===== config.mk =====
export PLATFORM = asap7
export DESIGN_NAME = rs_err_correct_pp
export DESIGN_NICKNAME = d
export VERILOG_FILES = /design/src/rtl/rs_err_correct_pp.sv
export SDC_FILE = /design/constraint.sdc
export NUM_CORES = 1
export LEC_CHECK = 0
export BUFFER_PORTS_ARGS = -buffer_cell BUFx2_ASAP7_75t_R
export CORE_AREA = 1 1 22.4 22.6
export CORNER = TC
export DETAILED_ROUTE_END_ITERATION = 8
export DIE_AREA = 0 0 23.4 23.6
export PLACE_DENSITY = 0.79
export SYNTH_ARGS = -nofsm -noshare
export SYNTH_HDL_FRONTEND = slang
export SYNTH_SLANG_ARGS = --single-unit

===== constraint.sdc =====
# times in ps, capacitances in fF
create_clock -name clk -period 580 [get_ports clk]
set_input_delay 58 -clock clk [delete_from_list [all_inputs] [get_ports clk]]
set_output_delay 58 -clock clk [all_outputs]
set_load 5 [all_outputs]

===== src/rtl/rs_err_correct_pp.sv =====
// Reed-Solomon error-correction stage.
// Upstream decoding hands over one error table (locations and XOR patterns) per
// block into a two-bank ping-pong store. As symbols of a block stream through,
// each symbol is XOR-corrected against the oldest loaded table. The result
// appears on the outputs one cycle later, and a per-block corrected count is
// reported together with the last symbol.
module rs_err_correct_pp #(
  parameter int SYM_BW = 8,
  parameter int N_NUM  = 255,
  parameter int T_NUM  = 8,
  localparam int ENW   = $clog2(T_NUM + 1)
) (
  input  logic                    clk,
  input  logic                    rst_n,
  input  logic                    tbl_load,
  input  logic [ENW-1:0]          tbl_err_num,
  input  logic                    tbl_fail,
  input  logic [SYM_BW*T_NUM-1:0] err_loc,
  input  logic [SYM_BW*T_NUM-1:0] err_val,
  output logic                    tbl_ready,
  input  logic                    in_valid,
  input  logic [SYM_BW-1:0]       symb_cnt,
  input  logic [SYM_BW-1:0]       symb_in,
  output logic                    out_valid,
  output logic [SYM_BW-1:0]       out_cnt,
  output logic [SYM_BW-1:0]       out_data,
  output logic                    out_eob,
  output logic                    out_fail,
  output logic                    blk_done,
  output logic [ENW-1:0]          blk_corr,
  output logic                    tbl_ovf
);

  localparam logic [SYM_BW-1:0] N_SYM   = SYM_BW'(N_NUM);
  localparam logic [SYM_BW-1:0] ONE_SYM = SYM_BW'(1);

  // Table banks: control flags are reset, table contents are plain storage
  logic [1:0]        bank_vld;
  logic              old_bank;
  logic [ENW-1:0]    bank_num  [2];
  logic              bank_fail [2];
  logic [SYM_BW-1:0] bank_loc  [2][T_NUM];
  logic [SYM_BW-1:0] bank_val  [2][T_NUM];

  // Block tracking
  logic              blk_open;
  logic              act_use;
  logic              act_bank;
  logic [ENW-1:0]    corr_cnt;
  logic              ovf_r;

  // Output stage registers
  logic              vld_p1;
  logic [SYM_BW-1:0] cnt_p1;
  logic [SYM_BW-1:0] data_p1;
  logic              eob_p1;
  logic              fail_p1;
  logic              done_p1;
  logic [ENW-1:0]    corr_p1;

  // Combinational decode
  logic              accept;
  logic              is_first;
  logic              is_last;
  logic              blk_live;
  logic [1:0]        cand;
  logic              sel_any;
  logic              pick;
  logic              cur_use;
  logic              cur_bank;
  logic              hit;
  logic [SYM_BW-1:0] hit_val;
  logic              hit_eff;
  logic [ENW-1:0]    corr_next;
  logic              release_en;
  logic              load_en;
  logic              load_bank;
  logic              other_kept;

  assign tbl_ready = rst_n & ~(&bank_vld);
  assign load_en   = tbl_load & tbl_ready;
  assign load_bank = bank_vld[0];

  // Decode the arriving symbol and choose which bank (if any) corrects it
  always_comb begin
    accept    = in_valid && (symb_cnt != '0) && (symb_cnt <= N_SYM);
    is_first  = (symb_cnt == ONE_SYM);
    is_last   = (symb_cnt == N_SYM);
    blk_live  = is_first || blk_open;
    // The bank of a block being aborted cannot be re-selected for the new one
    cand[0]   = bank_vld[0] & ~(blk_open & act_use & (act_bank == 1'b0));
    cand[1]   = bank_vld[1] & ~(blk_open & act_use & (act_bank == 1'b1));
    sel_any   = |cand;
    pick      = (cand == 2'b11) ? old_bank : cand[1];
    cur_use   = is_first ? sel_any : (blk_open & act_use);
    cur_bank  = is_first ? pick : act_bank;
    release_en = accept && blk_open && act_use && (is_first || is_last);
    other_kept = bank_vld[~load_bank] && !(release_en && (act_bank == ~load_bank));
  end

  // Table lookup: scan high to low so the lowest matching entry wins
  always_comb begin
    hit     = 1'b0;
    hit_val = '0;
    for (int i = T_NUM - 1; i >= 0; i--) begin
      if ((ENW'(i) < bank_num[cur_bank]) && (bank_loc[cur_bank][i] == symb_cnt)) begin
        hit     = 1'b1;
        hit_val = bank_val[cur_bank][i];
      end
    end
    hit_eff   = cur_use && !bank_fail[cur_bank] && hit;
    corr_next = (is_first ? '0 : corr_cnt) + ENW'(hit_eff);
  end

  // Table storage: written into the free bank on an accepted load
  always_ff @(posedge clk) begin
    if (load_en) begin
      bank_num[load_bank]  <= tbl_err_num;
      bank_fail[load_bank] <= tbl_fail;
      for (int i = 0; i < T_NUM; i++) begin
        bank_loc[load_bank][i] <= err_loc[i*SYM_BW +: SYM_BW];
        bank_val[load_bank][i] <= err_val[i*SYM_BW +: SYM_BW];
      end
    end
  end

  // Bank bookkeeping, block tracking and the registered output stage (p1)
  always_ff @(posedge clk or negedge rst_n) begin
    if (!rst_n) begin
      bank_vld <= '0;
      old_bank <= 1'b0;
      ovf_r    <= 1'b0;
      blk_open <= 1'b0;
      act_use  <= 1'b0;
      act_bank <= 1'b0;
      corr_cnt <= '0;
      vld_p1   <= 1'b0;
      cnt_p1   <= '0;
      data_p1  <= '0;
      eob_p1   <= 1'b0;
      fail_p1  <= 1'b0;
      done_p1  <= 1'b0;
      corr_p1  <= '0;
    end else begin
      if (release_en) begin
        bank_vld[act_bank] <= 1'b0;
      end
      if (load_en) begin
        bank_vld[load_bank] <= 1'b1;
        old_bank            <= other_kept ? ~load_bank : load_bank;
      end
      if (tbl_load && !tbl_ready) begin
        ovf_r <= 1'b1;
      end
      vld_p1  <= accept;
      done_p1 <= accept && is_last && blk_live;
      if (accept) begin
        cnt_p1  <= symb_cnt;
        data_p1 <= symb_in ^ (hit_eff ? hit_val : '0);
        eob_p1  <= is_last;
        fail_p1 <= ~cur_use | bank_fail[cur_bank];
        if (is_last && blk_live) begin
          blk_open <= 1'b0;
          act_use  <= 1'b0;
          corr_cnt <= '0;
          corr_p1  <= corr_next;
        end else if (is_first) begin
          blk_open <= 1'b1;
          act_use  <= sel_any;
          act_bank <= pick;
          corr_cnt <= corr_next;
        end else if (blk_open) begin
          corr_cnt <= corr_next;
        end
      end
    end
  end

  assign out_valid = vld_p1;
  assign out_cnt   = cnt_p1;
  assign out_data  = data_p1;
  assign out_eob   = eob_p1;
  assign out_fail  = fail_p1;
  assign blk_done  = done_p1;
  assign blk_corr  = corr_p1;
  assign tbl_ovf   = ovf_r;

endmodule

==> results of run 1 <==
==> worst max-delay path, stage by stage (launching register included) <==
cell,delay [ps]
DFFASRHQNx1,70
OR2x2,31
AND3x1,31
BUFx3,41
OA21x2,37
NOR3x1,16
OR5x1,42
OR5x1,63
OA211x2,49
OA211x2,42
OR3x1,32
AO21x1,29
AO32x1,36
NOR3x1,16
==> cell usage after synthesis (2+ instances only) <==
| library cell | number | area [um2] |
|---|---|---|
| AND2x2 | 99 | 8.66 |
| AND3x1 | 115 | 10.1 |
| AND4x1 | 68 | 6.94 |
| AND5x1 | 16 | 1.87 |
| AO21x1 | 379 | 33.2 |
| AO221x1 | 16 | 2.33 |
| AO31x2 | 8 | 1.87 |
| AO32x1 | 13 | 1.52 |
| AO33x2 | 5 | 0.729 |
| AOI211x1 | 4 | 0.700 |
| AOI21x1 | 27 | 3.15 |
| AOI22x1 | 8 | 1.17 |
| BUFx2 | 155 | 11.3 |
| BUFx3 | 8 | 0.700 |
| BUFx4f | 2 | 0.233 |
| BUFx6f | 4 | 0.583 |
| DFFASRHQNx1 | 35 | 13.3 |
| DFFHQNx1 | 266 | 77.6 |
| INVx1 | 113 | 4.94 |
| NAND2x1 | 95 | 8.31 |
| NAND3x1 | 7 | 1.12 |
| NOR2x1 | 274 | 24.0 |
| NOR3x1 | 8 | 1.28 |
| OA211x2 | 35 | 4.08 |
| OA21x2 | 42 | 4.29 |
| OA31x2 | 9 | 1.97 |
| OAI21x1 | 39 | 4.55 |
| OR2x2 | 27 | 2.36 |
| OR3x1 | 67 | 5.86 |
| OR3x2 | 2 | 0.204 |
| OR4x1 | 39 | 3.98 |
| OR5x1 | 19 | 2.22 |
| XNOR2x2 | 9 | 1.44 |
| XOR2x2 | 2 | 0.321 |
==> final timing paths <==
kind                                      start                   endpoint  cells past startpoint
min in group clk                     err_loc[2]  bank_loc[0][58]$_DFFE_PP_                      3
hold / removal                            rst_n       old_bank$_DFFE_PN0P_                      3
hold reg to reg             tbl_ovf$_DFFE_PN0P_        tbl_ovf$_DFFE_PN0P_                      1
setup reg to reg           blk_open$_DFFE_PN0P_    out_data[5]$_DFFE_PN0P_                     13
max in group asynchronous                 rst_n     out_cnt[6]$_DFFE_PN0P_                      3
setup / recovery           blk_open$_DFFE_PN0P_    out_data[5]$_DFFE_PN0P_                     13
==> per-layer routing <==
metal | vias up | track usage
M7 | - | 0
M6 | 0 | 0
M5 | 0 | 0.0290
M4 | 154 | 0.0274
M3 | 1581 | 0.256
M2 | 10606 | 0.325
M1 | 7647 | -
==> layout make-up <==
type,instances,area share
inverters,113,0.0174
well taps,158,0.0162
tie cells,35,0.00537
clock buffers,29,0.0257
flip-flops and latches,301,0.319
clock inverters,3,0.00184
multi-input cells,1439,0.490
repair buffers,430,0.125
==> flip-flops by register name (all words and copies together), names as in the netlist <==
signal / cells
blk_open: 1
out_valid: 1
bank_vld: 2
bank_fail: 2
bank_loc: 128
out_fail: 1
blk_corr: 4
old_bank: 1
blk_done: 1
out_cnt: 8
corr_cnt: 4
tbl_ovf: 1
act_bank: 1
bank_num: 8
out_eob: 1
bank_val: 128
out_data: 8
act_use: 1
==> power by group through the flow <==
stage               combinational, mW  sequential [mW]  clock [mW]
floorplan                       0.604            0.969           0
global placement                0.709            0.988           0
detailed placement              0.717            0.990           0
CTS                             0.736            0.971       0.490
global route                    0.773            0.978       0.506
finish                          0.742            0.971       0.488
==> metrics by stage <==
stage / power, mW / setup WS, ps / utilization
6_report: 2.20 / 13.3 / 0.626
5_1_grt: 2.26 / 9.76 / 0.626
4_1_cts: 2.20 / 14.7 / 0.625
3_5_place_dp: 1.71 / -3.09 / 0.586
3_3_place_gp: 1.70 / 2.33 / 0.586
2_1_floorplan: 1.57 / 0.759 / -
==> cell families after synthesis <==
logic type,count (synthesis)
other,1
and+or+nand+nor,837
buffers and inverters,282
AOI/OAI and AO/OA,590
DFF,301
xor gates and xnor gates,12
==> placed cells by master (no fill, tap or decap), drive strengths merged, types with 17 or more instances in the layout <==
cell type and instances:
OAI21 39, AO21 379, AND2 99, DFFASRHQN 35
OA211 35, OR2 27, TIEHI 35, AND5 17
OR3 69, INV 115, AND3 115, NOR2 274
AND4 68, BUF 459, DFFHQN 266, OR4 39
OA21 42, AOI21 27, NAND2 95, OR5 19
==> repair_timing <==
action | 4_1_cts | 5_1_grt
setup endpoints to repair | 0 | 5
hold buffers | 137 | 0
hold endpoints to repair | 243 | 0
setup buffers | 0 | 1
==> flow_summary_export.csv, run 1 <==
group,metric,value,unit
place,gp_congestion,0.622,
critical_path,critPathCaptureType,"flip-flop",
die,dieArea,552,um2
power_and_ir_drop,seq_power_share,0.441,
timing,final-hold-violation-count,0,
power_and_ir_drop,cellLeakagePower,260,nW
routing,viasPerCell,7.97,
clock_tree,clockRootBuffer,"BUFx8",
layout,multi_input_area,139,um2
clock_tree,clk_latency,90,ps
timing,finalSetupViolations,0,
synthesis,synth-simple-area-share,0.311,
synthesis,netlist_area,248,um2
timing,grt_setup_unrepaired,"no",
die,ioPinCount,179,
global_route,grt_use_total,0.130,
timing,max_freq,1760,MHz
critical_path,worstPathArrival,632,ps
routing,m4_wirelength,821,um
critical_path,crit_fanout,21,
place,io_buffer_count,178,
routing,final_antenna_net_count,0,
routing,wl_m3,2890,um
power_and_ir_drop,p_int,1.52,mW
power_and_ir_drop,vdd_drop_max,3410,uV
global_route,overflow,0,
place,post_dp_cell_area,266,um2
synthesis,seq_area_frac_synth,0.366,
outcome,outcome,"completed",
power_and_ir_drop,p_per_area,7730,nW/um2
job,maxCapViolCount,0,
die,die_x,23.4,um
power_and_ir_drop,switching_power,684,uW
layout,drive_gt1_frac,0.300,
timing,finalSetupTns,0,ps
routing,dr.pass1.iters,4,
power_and_ir_drop,combPwrFrac,0.337,
synthesis,ys_ff_latch,301,
layout,nFillCells,2373,
timing,slew-limit-headroom,0.303,
routing,drc_errors,0,
synthesis,synth_compound_area_frac,0.243,
timing,whs,5.45,ps
clock_tree,cts.sinks,301,
routing,routed_wl,6160,um
place,post-place-cells,2337,
clock_tree,clk_pin_slew,16,ps
global_route,grt_pass1_wl,9500,um
global_route,grt_pass1_vias,18178,
die,design.core.area,455,um2
die,rows,79,
synthesis,synth_comb_area_leader,"simple AND/OR/NAND/NOR gates",
clock_tree,cts_tree,"built",
timing,period_needed,567,ps
synthesis,yosysUniqueCellTypes,42,
synthesis,synth_flop_cell,"DFFHQNx1",
layout,finalNonFillerCells,2508,
synthesis,ys.warnings.count,1,
power_and_ir_drop,pwr-share-clk,0.222,
routing,drtIter0Drc,584,
synthesis,syn_area_per_cell,0.123,um2
min_path,hp-class,"in2async",
layout,layout.nets,2491,
global_route,grt_max_degree,144,
synthesis,synth_xor_area_frac,0.00782,
power_and_ir_drop,p_sw_frac,0.311,
critical_path,critical_path_class,"reg2reg",
routing,highest_layer,"M5",
layout,antenna_cells,0,
clock_tree,h-tree-depth,1,
critical_path,cp-start-kind,"flip-flop",
routing,num_vias,19988,
routing,wl_m2,2250,um
synthesis,postSynth.asyncResetShare,0.116,
timing,tightestPinTransition,223,ps
synthesis,synth_fa_ha_area_frac,0,
die,initial_core_util,0.545,
critical_path,r2r_setup_slack,13,ps
layout,final_cell_area,285,um2
timing,clock_skew,8.13,ps
layout,synthToLayoutAreaGrowth,14.8,%
clock_tree,ctsResizeCount,0,
place,post-dp-hpwl,4460,um
layout,register_area,90.8,um2
timing,slew_violations,0,
clock_tree,cts_buffers,18,
clock_tree,clockBufferDepth,3,
timing,fin_crit_sh,0.977,
routing,wl_per_cell,2.46,um
die,die_y,23.6,um
critical_path,required,646,ps
synthesis,syn-instance-count,2023,
Note: power is estimated with default switching activity, not from simulation.
==> run 2: changes to the inputs <==
==> constraint.sdc (replaced) <==
# times in ps, capacitances in fF
create_clock -name clk -period 580 [get_ports clk]
set_input_delay 29 -clock clk [delete_from_list [all_inputs] [get_ports clk]]
set_output_delay 29 -clock clk [all_outputs]
set_load 5 [all_outputs]
==> flow_summary_export.csv, run 2 (synthesis gave the netlist of run 1 again) <==
group,metric,value,unit
outcome,outcome,"finished with violations",
outcome,violations,"max-slew violations",
layout,register_area,90.8,um2
clock_tree,clk_pin_slew,17,ps
clock_tree,cts_tree,"built",
clock_tree,clockBufferDepth,3,
power_and_ir_drop,switching_power,708,uW
job,maxCapViolCount,0,
critical_path,critPathBufInv,2,
layout,synthToLayoutAreaGrowth,23.5,%
power_and_ir_drop,pwr-share-clk,0.211,
layout,layout.nets,2815,
power_and_ir_drop,totalPowerFinal,2.27,mW
place,dp_slack,-0.215,ps
clock_tree,h-tree-depth,1,
global_route,m2_usage,0.320,
clock_tree,cts.sinks,301,
power_and_ir_drop,cellLeakagePower,280,nW
layout,drive_gt1_frac,0.385,
place,post-place-cells,2290,
timing,grt_setup_unrepaired,"no",
global_route,grt_max_degree,152,
timing,fin_ws,8.34,ps
clock_tree,cts_buffers,18,
layout,mostFrequentLayoutCells,"BUFx2 (691), AO21x1 (378), NOR2x1 (274)",
critical_path,crit_slowest_cell,"DFFASRHQNx1",
critical_path,cp-start-kind,"flip-flop",
timing,fin_crit_sh,0.986,
global_route,overflow,0,
global_route,m4_usage,0.0344,
power_and_ir_drop,p_per_area,7400,nW/um2
power_and_ir_drop,vdd_drop_max,4050,uV
layout,final_cell_area,306,um2
global_route,grt_use_total,0.138,
critical_path,crit_chain,"BUFx6f > OA21x2 > BUFx3 > AND3x1 > NOR3x1 > OR5x1 > OR5x1 > OA211x2 > OA211x2 > OR3x1 > AO21x1 > AO32x1 > NOR3x1",
clock_tree,clockRootBuffer,"BUFx8",
critical_path,required,647,ps
die,dieArea,552,um2
timing,max_freq,1750,MHz
die,die_x,23.4,um
timing,tightestPinTransition,389,ps
critical_path,crit_fanout,31,
critical_path,critPathCaptureType,"flip-flop",
routing,drc_errors,0,
die,ioPinCount,179,
global_route,grt_use_m3,0.288,
layout,nFillCells,2305,
clock_tree,clk_latency,93,ps
layout,layout_commonest_cell,"BUFx2",
global_route,grt_pass1_vias,19624,
critical_path,max_stage_delay,67,ps
place,post-dp-hpwl,4400,um
critical_path,crit_family,"simple AND/OR/NAND/NOR gates",
routing,dr.pass1.iters,6,
min_path,hp-class,"in2reg",
power_and_ir_drop,seq_power_share,0.428,
routing,viasPerCell,7.64,
power_and_ir_drop,combPwrFrac,0.361,
routing,routed_wl,6600,um
critical_path,critical_path_class,"reg2reg",
routing,wl_per_cell,2.33,um
power_and_ir_drop,p_int,1.56,mW
layout,top_regs,"bank_loc: 128 flops, bank_val: 128 flops",
layout,finalNonFillerCells,2831,
critical_path,worstPathArrival,638,ps
die,die_y,23.6,um
timing,clock_skew,11.4,ps
routing,final_antenna_net_count,0,
place,io_buffer_count,178,
die,rows,79,
global_route,top_usage_layer,"M2",
layout,multi_input_area,139,um2
timing,slew_violations,104,
timing,slew-limit-headroom,-0.215,
clock_tree,postCtsSetupBuffers,0,
place,post_dp_cell_area,261,um2
power_and_ir_drop,p_sw_frac,0.312,
global_route,grt_pass1_wl,10000,um
timing,final-hold-violation-count,0,
die,initial_core_util,0.545,
layout,antenna_cells,0,
timing,finalSetupViolations,0,
routing,num_vias,21630,
place,gp_congestion,0.604,
routing,drtIter0Drc,564,
die,design.core.area,455,um2
timing,period_needed,572,ps
[run 2: cell count changes in the layout (fill, tap and decap cells not counted), sizes merged]
cell	previous run	this run
CKINVDC	1	0
BUF	459	783
[run 2: final timing paths]
kind,startpoint,to,slack [ps],depth (start not counted)
setup / recovery,act_bank$_DFFE_PN0P_,out_data[5]$_DFFE_PN0P_,8,13
hold / removal,err_val[30],bank_val[0][38]$_DFFE_PP_,3,4
setup reg to reg,act_bank$_DFFE_PN0P_,out_data[5]$_DFFE_PN0P_,8,13
hold reg to reg,tbl_ovf$_DFFE_PN0P_,tbl_ovf$_DFFE_PN0P_,56,1
max in group asynchronous,rst_n,out_cnt[1]$_DFFE_PN0P_,516,4
min in group asynchronous,rst_n,out_data[1]$_DFFE_PN0P_,18,4
[run 2: what timing repair did]
| action | CTS | global route |
|---|---|---|
| resized for setup | 0 | 2 |
| hold buffers | 465 | 44 |
| setup endpoints to repair | 0 | 3 |
| endpoints found under the hold margin | 318 | 73 |
[run 2: worst min-delay path: cells and delay by family]
kind,cells,cell delay (ps)
buffers and inverters,3,53
AO/OA/AOI/OAI,1,21
[run 2: per-layer routing]
layer  share of wire  up-vias  wire (um)
M3              0.49     1759       3250
M2              0.34    11378       2240
M6           0.00061        0          4
M5             0.028        4        186
M1                 -     8293          -
M7                 0        -          0
M4              0.14      196        923
[run 2: cell type report]
cell class / instances / area share
clock inverters: 2 / 0.000571
inverters: 113 / 0.0162
well taps: 158 / 0.0150
tie cells: 35 / 0.00500
repair buffers: 754 / 0.188
flip-flops and latches: 301 / 0.296
multi-input cells: 1439 / 0.455
clock buffers: 29 / 0.0236
[run 2: power groups by stage]
stage	clock network (mW)	logic, mW	registers (mW)
2_1_floorplan	0	0.604	0.969
3_3_place_gp	0	0.701	0.985
3_5_place_dp	0	0.709	0.987
4_1_cts	0.478	0.800	0.969
5_1_grt	0.496	0.848	0.977
6_report	0.479	0.819	0.971
[run 2: metrics by stage]
stage                util  setup TNS (ps)  hold WS, ps
global placement    0.575               0         55.1
global route        0.673               0        0.433
finish              0.673               0         2.76
floorplan               -               0         7.84
detailed placement  0.575          -0.215         55.5
CTS                 0.665               0        -35.0
==> run 3: changes to the inputs <==
Settings changed: CORE_AREA 1 1 22.4 22.6 to 1 1 21.5 21.7, DIE_AREA 0 0 23.4 23.6 to 0 0 22.5 22.7, PLACE_DENSITY 0.79 to 0.81.
Clock period 580 ps to 590 ps, I/O delays scaled along.
==> flow_summary_export.csv, run 3 (synthesis gave the netlist of run 1 again) <==
group,metric,value,unit
critical_path,worstPathArrival,665,ps
critical_path,cp-start-kind,"flip-flop",
routing,final_antenna_net_count,0,
routing,drc_errors,0,
layout,mostFrequentLayoutCells,"BUFx2 (847), AO21x1 (379), NOR2x1 (274)",
layout,final_cell_area,318,um2
timing,slew-limit-headroom,-0.277,
layout,antenna_cells,0,
routing,drtIter0Drc,623,
routing,wl_m3,3520,um
routing,wl_m2,2210,um
critical_path,crit_fanout,24,
critical_path,required,673,ps
clock_tree,clockBufferDepth,3,
clock_tree,h-tree-depth,2,
timing,clock_skew,7.41,ps
place,gp_congestion,0.594,
timing,fin_crit_sh,0.987,
die,die_y,22.7,um
place,post-place-cells,2280,
clock_tree,cts_buffers,37,
timing,slew_violations,104,
layout,finalNonFillerCells,2999,
routing,num_vias,22752,
power_and_ir_drop,switching_power,713,uW
timing,grt_setup_unrepaired,"no",
die,design.core.area,420,um2
layout,layout.nets,2972,
die,dieArea,511,um2
power_and_ir_drop,pwr-share-clk,0.224,
clock_tree,cts_tree,"built",
power_and_ir_drop,p_sw_frac,0.310,
power_and_ir_drop,p_per_area,7230,nW/um2
timing,tightestPinTransition,409,ps
critical_path,critPathCaptureType,"flip-flop",
timing,finalSetupTns,0,ps
power_and_ir_drop,p_int,1.59,mW
global_route,grt_pass1_vias,19999,
clock_tree,cts_hold_buf,470,
job,maxCapViolCount,0,
clock_tree,clk_pin_slew,16,ps
routing,wl_per_cell,2.32,um
die,ioPinCount,179,
place,post-dp-hpwl,4280,um
timing,max_freq,1720,MHz
timing,period_needed,583,ps
layout,synthToLayoutAreaGrowth,28.1,%
global_route,grt_use_total,0.154,
clock_tree,cts.sinks,301,
critical_path,critical_path_class,"reg2reg",
timing,final-hold-violation-count,0,
power_and_ir_drop,vdd_drop_max,2810,uV
layout,layout_commonest_cell,"BUFx2",
die,die_x,22.5,um
clock_tree,ctsResizeCount,0,
clock_tree,clockRootBuffer,"BUFx4",
routing,dr.pass1.iters,6,
clock_tree,postCtsSetupBuffers,0,
timing,finalSetupViolations,0,
power_and_ir_drop,cellLeakagePower,288,nW
layout,top_regs,"bank_loc: 128 flops, bank_val: 128 flops",
power_and_ir_drop,seq_power_share,0.417,
place,io_buffer_count,178,
die,rows,76,
global_route,overflow,0,
routing,viasPerCell,7.59,
global_route,grt_max_degree,139,
power_and_ir_drop,combPwrFrac,0.359,
min_path,hp-class,"in2reg",
outcome,violations,"max-slew violations",
die,initial_core_util,0.591,
routing,m4_wirelength,963,um
global_route,grt_pass1_wl,10200,um
place,post_dp_cell_area,261,um2
layout,drive_gt1_frac,0.421,
power_and_ir_drop,totalPowerFinal,2.30,mW
clock_tree,clk_latency,101,ps
timing,whs,5.23,ps
routing,routed_wl,6970,um
outcome,outcome,"finished with violations",
[run 3: changes by cell type in the layout (fill, tap and decap cells not counted), sizes merged]
| cell | previous run | this run |
|---|---|---|
| BUF | 783 | 956 |
| INV | 115 | 116 |
[run 3: path summary, 6_finish.rpt]
check,end,startpoint,slack (ps),cells past startpoint
min in group asynchronous,out_data[6]$_DFFE_PN0P_,rst_n,24,5
max reg2reg,out_data[3]$_DFFE_PN0P_,blk_open$_DFFE_PN0P_,7,15
max,out_data[3]$_DFFE_PN0P_,blk_open$_DFFE_PN0P_,7,15
min,bank_loc[0][15]$_DFFE_PP_,err_loc[55],5,5
max in group asynchronous,out_cnt[6]$_DFFE_PN0P_,rst_n,522,5
min reg2reg,blk_corr[2]$_DFFE_PN0P_,blk_corr[2]$_DFFE_PN0P_,58,1
[run 3: power by group through the flow]
stage	clock network (mW)	logic, mW	registers [mW]
after global placement	0	0.678	0.970
final	0.515	0.826	0.958
after floorplan	0	0.594	0.953
after detailed placement	0	0.686	0.971
after CTS	0.512	0.776	0.954
after global routing	0.533	0.855	0.964
[run 3: worst max-delay path: stages (launching register included)]
cell         delay (ps)
DFFASRHQNx1          75
NOR2x1               29
OR3x1                42
AO31x2               27
BUFx6f               25
BUFx3                38
AND3x1               22
OR4x1                52
AND2x2               33
NAND3x1              18
AND5x1               52
AO21x1               36
BUFx6f               30
OR4x1                20
AO21x1               19
AND4x1               28
[run 3: layout make-up]
type                    instances  area [um2]
fillers                      1977         102
inverters                     113        4.96
well taps                     152        4.43
flip-flops and latches        301        90.8
clock buffers                  64        9.24
clock inverters                 3       0.277
multi-input cells            1439         139
repair buffers                892        67.0
tie cells                      35        1.53
[run 3: per-layer routing]
layer  part of all wire  track usage
M7                    0            0
M6               0.0020            0
M5                0.038       0.0433
M4                 0.14       0.0352
M3                 0.50        0.324
M2                 0.32        0.348
[run 3: through the flow]
step / util / worst slack [ps]
after floorplan: - / 39.3
after detailed placement: 0.621 / 14.9
final: 0.757 / 7.39
after global placement: 0.621 / 23.9
after CTS: 0.725 / 23.8
after global routing: 0.757 / 1.87
